===== src/rtl/ldpc_llr_packer_pkg.sv =====
// Shared definitions for the LDPC LLR packer: frame lengths per code rate,
// mode encodings and the framing FSM states.
package ldpc_llr_packer_pkg;

    localparam int NB_MODE1 = 32;
    localparam int NB_MODE2 = 24;
    localparam int BCNT_W   = 6;

    localparam logic [1:0] MODE_R23 = 2'd1;
    localparam logic [1:0] MODE_R78 = 2'd2;

    typedef enum logic [1:0] {
        ST_IDLE    = 2'd0,
        ST_FILL    = 2'd1,
        ST_DISCARD = 2'd2
    } state_t;

    // Index of the final output beat of a frame for the given mode.
    function automatic logic [BCNT_W-1:0] nb_last_for_mode(input logic [1:0] m);
        return (m == MODE_R78) ? BCNT_W'(NB_MODE2 - 1) : BCNT_W'(NB_MODE1 - 1);
    endfunction

endpackage


===== src/rtl/ldpc_llr_sat.sv =====
// Combinational symmetric saturator: signed IN_W-bit LLR to signed VW-bit LLR,
// clamped to +/-(2^(VW-1)-1) so the most negative code is never produced.
module ldpc_llr_sat
    import ldpc_llr_packer_pkg::*;
#(
    parameter int IN_W = 12,
    parameter int VW   = 8
)
(
    input  logic [IN_W-1:0] llr_in,
    output logic [VW-1:0]   llr_out
);

    localparam int POS_MAX = 2**(VW-1) - 1;

    function automatic logic signed [VW-1:0] sat_sym(input logic signed [IN_W-1:0] x);
        logic signed [VW-1:0] y;
        if (int'(x) > POS_MAX)
            y = VW'(POS_MAX);
        else if (int'(x) < -POS_MAX)
            y = VW'(-POS_MAX);
        else
            y = x[VW-1:0];
        return y;
    endfunction

    logic signed [IN_W-1:0] llr_s;

    assign llr_s   = llr_in;
    assign llr_out = sat_sym(llr_s);

endmodule


===== src/rtl/ldpc_llr_packer.sv =====
// Packs saturated demapper LLRs into ZC-wide decoder write beats and frames
// them per code rate, flagging short and overlong frames.
module ldpc_llr_packer
    import ldpc_llr_packer_pkg::*;
#(
    parameter int ZC    = 64,
    parameter int VW    = 8,
    parameter int IN_W  = 12,
    parameter int LANES = 8
)
(
    input  logic                  clk,
    input  logic                  rst,
    input  logic [1:0]            mode,
    input  logic                  s_valid,
    output logic                  s_ready,
    input  logic                  s_last,
    input  logic [LANES*IN_W-1:0] s_data,
    output logic                  W_VALID,
    input  logic                  W_READY,
    output logic                  W_LAST,
    output logic [ZC*VW-1:0]      W_DATA,
    output logic                  err_len,
    input  logic                  err_clr,
    output logic [15:0]           frame_cnt
);

    localparam int GRP     = ZC / LANES;
    localparam int JW      = (GRP > 1) ? $clog2(GRP) : 1;
    localparam int SLICE_W = LANES * VW;

    state_t              state, state_nxt;

    logic [SLICE_W-1:0]  sat_p0;
    logic [ZC*VW-1:0]    acc_p0;
    logic                full_p0;
    logic                acc_last_p0;
    logic [JW-1:0]       jcnt;
    logic [BCNT_W-1:0]   bcnt;
    logic [BCNT_W-1:0]   nb_last;

    logic [ZC*VW-1:0]    data_p1;
    logic                vld_p1;
    logic                last_p1;

    logic                err_q;
    logic [15:0]         fcnt_q;

    logic                take;
    logic                grp_done;
    logic                bcnt_last;
    logic                frame_end;
    logic                out_fire;
    logic                load;
    logic                last_pending;
    logic                start_frame;

    for (genvar k = 0; k < LANES; k++) begin : g_sat
        ldpc_llr_sat #(
            .IN_W (IN_W),
            .VW   (VW)
        ) u_sat (
            .llr_in  (s_data[k*IN_W +: IN_W]),
            .llr_out (sat_p0[k*VW +: VW])
        );
    end

    // While full_p0 is set s_ready is low, so bcnt always names the group being filled.
    assign take         = (state == ST_FILL) && s_valid && !full_p0;
    assign grp_done     = (jcnt == JW'(GRP - 1));
    assign bcnt_last    = (bcnt == nb_last);
    assign frame_end    = grp_done && bcnt_last;
    assign out_fire     = vld_p1 && W_READY;
    assign load         = full_p0 && (!vld_p1 || W_READY);
    assign last_pending = (full_p0 && acc_last_p0) || (vld_p1 && last_p1);
    assign start_frame  = (state == ST_IDLE) && (state_nxt == ST_FILL);

    always_ff @(posedge clk) begin
        if (rst)
            state <= ST_IDLE;
        else
            state <= state_nxt;
    end

    always_comb begin
        state_nxt = state;
        s_ready   = 1'b0;
        case (state)
            ST_IDLE: begin
                if ((mode == MODE_R23 || mode == MODE_R78) && !last_pending)
                    state_nxt = ST_FILL;
            end
            ST_FILL: begin
                s_ready = !full_p0;
                if (take) begin
                    if (s_last)
                        state_nxt = ST_IDLE;
                    else if (frame_end)
                        state_nxt = ST_DISCARD;
                end
            end
            ST_DISCARD: begin
                s_ready = 1'b1;
                if (s_valid && s_last)
                    state_nxt = ST_IDLE;
            end
            default: state_nxt = ST_IDLE;
        endcase
    end

    // Stage p0: lane accumulator; stage p1: single-entry output register.
    always_ff @(posedge clk) begin
        if (rst) begin
            nb_last     <= '0;
            acc_p0      <= '0;
            full_p0     <= 1'b0;
            acc_last_p0 <= 1'b0;
            jcnt        <= '0;
            bcnt        <= '0;
            data_p1     <= '0;
            vld_p1      <= 1'b0;
            last_p1     <= 1'b0;
            err_q       <= 1'b0;
            fcnt_q      <= '0;
        end else begin
            if (start_frame)
                nb_last <= nb_last_for_mode(mode);

            if (load) begin
                data_p1     <= acc_p0;
                vld_p1      <= 1'b1;
                last_p1     <= acc_last_p0;
                full_p0     <= 1'b0;
                acc_p0      <= '0;
                acc_last_p0 <= 1'b0;
                bcnt        <= acc_last_p0 ? '0 : bcnt + 1'b1;
            end else if (out_fire) begin
                vld_p1  <= 1'b0;
                last_p1 <= 1'b0;
            end

            // Unwritten slots stay zero after the clear on load, which pads short groups.
            if (take) begin
                for (int j = 0; j < GRP; j++) begin
                    if (jcnt == JW'(j))
                        acc_p0[j*SLICE_W +: SLICE_W] <= sat_p0;
                end
                if (s_last || grp_done) begin
                    full_p0     <= 1'b1;
                    jcnt        <= '0;
                    acc_last_p0 <= s_last || bcnt_last;
                end else begin
                    jcnt <= jcnt + 1'b1;
                end
            end

            if (take && (s_last ^ frame_end))
                err_q <= 1'b1;
            else if (err_clr)
                err_q <= 1'b0;

            if (out_fire && last_p1)
                fcnt_q <= fcnt_q + 16'd1;
        end
    end

    assign W_VALID   = vld_p1;
    assign W_LAST    = last_p1;
    assign W_DATA    = data_p1;
    assign err_len   = err_q;
    assign frame_cnt = fcnt_q;

endmodule


===== config.mk =====
export PLATFORM = asap7
export DESIGN_NAME = ldpc_llr_packer
export DESIGN_NICKNAME = d
export VERILOG_FILES = /design/src/rtl/ldpc_llr_packer_pkg.sv /design/src/rtl/ldpc_llr_sat.sv /design/src/rtl/ldpc_llr_packer.sv
export SDC_FILE = /design/constraint.sdc
export NUM_CORES = 2
export LEC_CHECK = 0
export BUFFER_PORTS_ARGS = -buffer_cell BUFx3_ASAP7_75t_R
export CAP_MARGIN = 20
export CORE_MARGIN = 2.5
export CORE_UTILIZATION = 60
export CORNER = TC
export CTS_BUF_LIST = BUFx8_ASAP7_75t_R
export DETAILED_ROUTE_END_ITERATION = 10
export GPL_TIMING_DRIVEN = 1
export PLACE_DENSITY = 0.83
export SETUP_SLACK_MARGIN = 20.0
export SYNTH_ARGS = -nofsm -noshare
export SYNTH_HDL_FRONTEND = slang
export SYNTH_SLANG_ARGS = --single-unit

===== constraint.sdc =====
# times in ps, capacitances in fF
create_clock -name clk -period 369 [get_ports clk]
set_input_delay 73.8 -clock clk [delete_from_list [all_inputs] [get_ports clk]]
set_output_delay 73.8 -clock clk [all_outputs]
set_load 2 [all_outputs]

=== After elaboration in Yosys (flattened, before gate mapping) ===
Index checks and enable logic that the tools add are counted.

* Add/sub/neg operators: 3
* $lt $le $gt $ge: 16
* Equal/unequal tests: 13
* Multiplexer cells: 47
* Bitwise operators: 1
* Reduce and logical (&&, ||, !) cells: 24

{| class="wikitable"
|+ Operators with widths
! cell !! count
|-
| 2-to-1 mux 512 bit || 2
|-
| 2-to-1 mux 64 bit || 8
|-
| 2-to-1 mux 8 bit || 16
|-
| greater-than comparator 12 x 8 -> 1 bit, second input constant || 8
|-
| < comparator 12 x 8 -> 1 bit, second input constant || 8
|-
| adder 16 x 1 -> 16 bit, second input constant || 1
|-
| equality test 3 bit, second input constant || 4
|-
| logical AND 1 bit || 12
|-
| 2-to-1 mux 1 bit || 11
|-
| 2-to-1 mux 2 bit || 5
|-
| adder 6 x 1 -> 6 bit, second input constant || 1
|-
| equality test 2 x 1 -> 1 bit, second input constant || 3
|-
| equality test 3 x 2 -> 1 bit, second input constant || 2
|-
| equality test 6 bit || 1
|-
| 2-to-1 mux 6 bit || 1
|-
| one-hot mux 2 bit (3 select lines) || 1
|-
| logical OR 1 bit || 5
|-
| equality test 2 bit, second input constant || 2
|-
| 2-to-1 mux 4 bit || 1
|-
| nonzero test 2 bit || 2
|-
| adder 3 x 1 -> 3 bit, second input constant || 1
|-
| equality test 3 x 1 -> 1 bit, second input constant || 1
|-
| logical NOT 1 bit || 3
|-
| logical NOT 3 bit || 1
|-
| 4 further kinds || 4
|}

* Flip-flop bits (word level): 1062
* Bits of input ports: 104
* Output and inout port bits: 532
* Logic and storage cells: 116

=== Depth between registers and ports, before layout ===
* Depth after elaboration: 8
* Mapped depth: 7
* Depth with buffers taken out: 4

=== Modules after synthesis ===
A second synthesis with hierarchy kept.

* Cell total of the unflattened synthesis: 5418
* Area, all modules: 682.417 um^2

{| class="wikitable"
|+ By module, submodules not included
! module !! times used !! cells each !! area each (um^2) !! sequential area each (um^2)
|-
| ldpc_llr_packer || 1 || 5290 || 668.770 || 308.513
|-
| ldpc_llr_sat || 8 || 16 || 1.706 || 0.000
|}

=== Worst setup path before layout ===
No wires, ideal clock.

* Path type: in2reg
* From: input s_data[95]
* To: register acc_p0[315]
* Setup time: 18.0 ps
* Data arrival time: 267.1 ps
* Required time: 351.0 ps
* Path slack: 84.0 ps
* Stages: 7
* Buffers on the path: 3
* Cell sequence: BUFx3 > INVx1 > AND2x2 > BUFx2 > BUFx2 > OA21x2 > OA21x2

* Longest elaborated chain between the ends: 5
* Elaborated cells on any way between the ends: 6
* Those cells by class: 2 x order compare; 4 x mux

{| class="wikitable"
|+ Ends and longest elaborated chain
! item !! line !! RTL
|-
| start: declaration || ldpc_llr_packer.sv:18 || <nowiki>input logic [LANES*IN_W-1:0] s_data,</nowiki>
|-
| < comparator 12 x 8 -> 1 bit || ldpc_llr_sat.sv:20 || <nowiki>else if (int'(x) < -POS_MAX)</nowiki>
|-
| 2-to-1 mux 8 bit || ldpc_llr_sat.sv:20 ||
|-
| 2-to-1 mux 8 bit * || ldpc_llr_sat.sv:18 || <nowiki>if (int'(x) > POS_MAX)</nowiki>
|-
| 2-to-1 mux 64 bit * || ldpc_llr_packer.sv:145 || <nowiki>if (jcnt == JW'(j))</nowiki>
|-
| 2-to-1 mux 512 bit * || ldpc_llr_packer.sv:143 || <nowiki>if (take) begin</nowiki>
|-
| end signal: indexed assignment || ldpc_llr_packer.sv:146 || <nowiki>acc_p0[j*SLICE_W +: SLICE_W] <= sat_p0;</nowiki>
|-
| end: declaration || ldpc_llr_packer.sv:35 || <nowiki>logic [ZC*VW-1:0] acc_p0;</nowiki>
|}

Mark *: on every way between the ends. The rest lies on a longest branch, timed or not.
A chain may end at the register's enable or synchronous reset.

=== Final worst setup path ===
* From: register full_p0
* To: register data_p1[232], in the netlist W_DATA[232]

* Longest elaborated chain between the ends: 1

{| class="wikitable"
|+ Ends and longest elaborated chain
! item !! line !! RTL
|-
| start: declaration || ldpc_llr_packer.sv:36 || <nowiki>logic full_p0;</nowiki>
|-
| start signal: assignment || ldpc_llr_packer.sv:116 || <nowiki>full_p0 <= 1'b0;</nowiki>
|-
| start signal: assignment || ldpc_llr_packer.sv:133 || <nowiki>full_p0 <= 1'b0;</nowiki>
|-
| start signal: assignment || ldpc_llr_packer.sv:149 || <nowiki>full_p0 <= 1'b1;</nowiki>
|-
| logical AND 1 bit || ldpc_llr_packer.sv:74 || <nowiki>assign load = full_p0 && (!vld_p1 || W_READY);</nowiki>
|-
| end signal: assignment || ldpc_llr_packer.sv:130 || <nowiki>data_p1 <= acc_p0;</nowiki>
|-
| end: declaration || ldpc_llr_packer.sv:42 || <nowiki>logic [ZC*VW-1:0] data_p1;</nowiki>
|}

No other way between the ends.

==> summary.txt <==
======================================================================================
Worst setup skew after layout                                                  9.67 ps
TritonRoute pass-1 iters                                                             6
Library cell contributing the largest single delay on the critical path       DFFHQNx3
Net Switching                                                                  1.66 mW
Remaining routing DRC violations                                                     0
Layout-stage area growth over the synthesis result                               10.9%
Die footprint                                                               1500 sq um
Number of endpoints with negative hold slack in the final report                     0
Sequential group share of total power                                            51.5%
Netlist area before placement                                                682 sq um
R2R Path End                                                               W_DATA[232]
Number of max-slew violations in the final report                                    0
Required time of the critical path                                              458 ps
Buf/Inv on CP                                                                        4
Count of inserted antenna diode cells                                                0
MaxCap Viol Count                                                                    0
Final layout net count                                                            5785
Kind of launch point of the worst setup path                                  register
Largest voltage drop on the vdd net                                          0.00513 V
Via count normalized by instance count                                            8.92
RSZ-0062 raised after global routing                                                no
DRT iter0 DRCs                                                                    2161
Clock tree from TritonCTS                                                         done
Min-delay worst type                                                      input pin to register
Via count of the first global-routing pass                                       45300
Footprint of the multi-input gates                                           290 sq um
Timing-limited maximum frequency                                              2710 MHz
Number of library cell types mapped by synthesis                                    37
Internal power contribution                                                    5.19 mW
Ranking of synthesized cells by area                                      DFFHQNx1 (45%), OA211x2 (20%), OA21x2 (7.3%), OR3x1 (6.1%), INVx1 (6.0%)
Core Box Area                                                               1130 sq um
Vert. Die Dim                                                                  38.7 um
Clock-pin slew on the worst setup and hold paths                                 18 ps
Global-route wire length before repair                                        29900 um
DP HPWL                                                                       14500 um
Capturing element type of the critical path                                   register
Total of warnings raised by yosys                                                    1
Startpoint of the lowest-slack register-to-register path                       full_p0
Post-layout minimum cycle time                                                  369 ps
Starting utilization of the core area                                            60.6%
Critical Path, Cell by Cell                                               BUFx3 -> BUFx3 -> NOR2x2 -> BUFx6f -> BUFx24 -> NAND2x1 -> OA211x2
Sequential Area                                                              309 sq um
Layout fillers                                                                    5517
Number of stages on the worst hold path                                              3
Via count                                                                        54300
CTS max path bufs                                                                    3
CTS H-Tree Depth                                                                     3
CTS Buf Count                                                                      120
Arrival time at the worst endpoint                                              457 ps
Category of the most critical setup path                                  register to register
Worst slew margin relative to its limit                                          22.1%
Gate count after technology mapping                                               5318
Maximum number of pins on one net before global-route repair                       144
Clk network pwr share                                                            38.9%
Delay contributed by the slowest stage of the critical path                      65 ps
Overall power of the completed layout                                          6.86 mW
Overflow left after global routing                                                   0
CP Max Fanout                                                                      115
Source of the worst hold timing path                                           s_valid
Share of the yosys chip area belonging to registers                              45.2%
Final WL                                                                      21700 um
Total power per unit cell area                                            9060 nW/um^2
Syn_nets                                                                          5422
Worst path top cell family by delay                                       buffers and inverters
Detail-routed net length per standard cell                                     3.57 um
Share of synthesized flip-flops with an asynchronous set or reset                   0%
Yosys reg bits                                                                    1058
Worst reg2reg path depth                                                             7
Leak pwr                                                                        838 nW
Port Buffers                                                                       635
Top-Level Pins                                                                     636
Routability Congestion                                                           0.614
Count leader, synth                                                            OA211x2
Later-pin clock latency in the skew report                                      106 ps
Clk Tree Root Cell                                                               BUFx8
Period utilisation layout                                                         100%
Cell type contributing the most total cell area after synthesis               DFFHQNx1
Post-Route Setup TNS                                                              0 ps
Status                                                                       completed
Number of failing setup endpoints in the final timing report                         0
Top FF cell, synth                                                            DFFHQNx1
Number of placement rows                                                           124
Aggregate global-route resource usage                                            16.5%
Routed Antenna Nets                                                                  0
Leading cell types by count after synthesis                               OA211x2 (1142), DFFHQNx1 (1058), INVx1 (942)
Most numerous cell on the critical path                                          BUFx3
Die extent in x                                                                38.7 um
Mean post-synth cell area                                                  0.128 sq um
R2r setup slk                                                                   0.1 ps
Net Sw Frac                                                                      24.3%
Worst-margin pin slew                                                           249 ps
Share of power burned in combinational logic                                      9.5%
Clock tree sinks                                                                  1058
Hold-critical path endpoint                                                   state[1]
Synth top area share                                                             45.2%
Share of cells above drive strength 1                                            45.9%
======================================================================================
==> registers in the layout (all words and copies together) (netlist names) <==
name,cells
W_DATA,512
W_LAST,1
W_VALID,1
acc_last_p0,1
acc_p0,512
bcnt,6
err_len,1
frame_cnt,16
full_p0,1
jcnt,3
nb_last,2
state,2
==> what timing repair did <==
action | 4_1_cts | 5_1_grt
setup endpoints to repair | 1 | 87
hold endpoints to repair | 4 | 2
pin swaps | 0 | 3
resized for setup | 2 | 8
hold buffers | 4 | 1
setup buffers | 8 | 3
gates cloned | 0 | 1
==> cells in the final DEF (no fill, tap or decap), drive strengths merged <==
cell type  count
OA31           2
AO222          1
OR5            4
INV         1011
BUF          955
NOR3           4
NOR2          63
AND4          13
AND5           5
OR4           25
NAND2        149
OR3          479
AO22           1
AO221          1
AOI211         1
AOI21         70
OAI21         66
OA21         485
XOR2           2
AO32          65
AOI221         1
AND3         113
OA211       1142
XNOR2          5
AND2          23
DFFHQN      1058
OR2            9
AO21          26
==> stage by stage <==
stage               setup slack (ps)  cell area, sq um  cells  hold WS [ps]  util (%)
finish                         0.120               757   6090          14.9      67.2
floorplan                       84.0               682   5318          54.1         -
detailed placement              41.6               723   5850          57.7      64.2
global placement                44.0               723   5850          56.4      64.2
global route                    20.5               757   6090          9.81      67.2
CTS                             21.7               755   6082          6.18      67.0
==> cell type report <==
cell class | count | area share, %
clock buffer | 153 | 3.54
inverter | 944 | 5.47
clock inverter | 67 | 0.445
tap | 311 | 1.20
timing repair buffer | 802 | 10.3
multi-input combinational | 2755 | 38.3
sequential | 1058 | 40.8
==> tightest hold or removal path: cells and delay by family <==
| kind | cells | cell delay, ps |
|---|---|---|
| buffers and inverters | 1 | 17 |
| AO/OA/AOI/OAI | 1 | 32 |
| AND/OR/NAND/NOR | 1 | 9 |
==> power groups by stage <==
stage	sequential (mW)	clock, mW	combinational, mW
after floorplan	3.64	0	0.416
after global placement	3.65	0	0.628
after detailed placement	3.65	0	0.631
after CTS	3.54	2.64	0.638
after global routing	3.53	2.75	0.670
final	3.54	2.67	0.655
==> metal layers <==
metal / vias up / GRT usage (%) / wire [um]
M1: 19100 / - / -
M2: 28500 / 35.2 / 6540
M3: 5822 / 30.1 / 9500
M4: 859 / 9.53 / 4230
M5: 28 / 6.71 / 1440
M6: 4 / 0 / 34
M7: - / 0.0186 / 6
==> worst max-delay path by stage <==
stage | start | end | depth (start not counted)
2_1_floorplan | s_data[95] | acc_p0[315] | 7
3_3_place_gp | s_data[11] | acc_p0[323] | 6
3_5_place_dp | s_data[11] | acc_p0[321] | 6
4_1_cts | state[1] | s_ready | 4
5_1_grt | state[0] | s_ready | 4
6_report | full_p0 | W_DATA[232] | 7
==> cells by family (layout without fill, tap and decap cells) <==
group	count (synthesis)	in the layout	synth area share, %
AO/OA/AOI/OAI	1861	1861	30.7
buffers and inverters	1505	1966	12.3
flip-flops	1058	1058	45.2
AND/OR/NAND/NOR	887	887	11.6
XOR/XNOR	7	7	0.164
No activity file was read; power rests on OpenSTA's default activity.
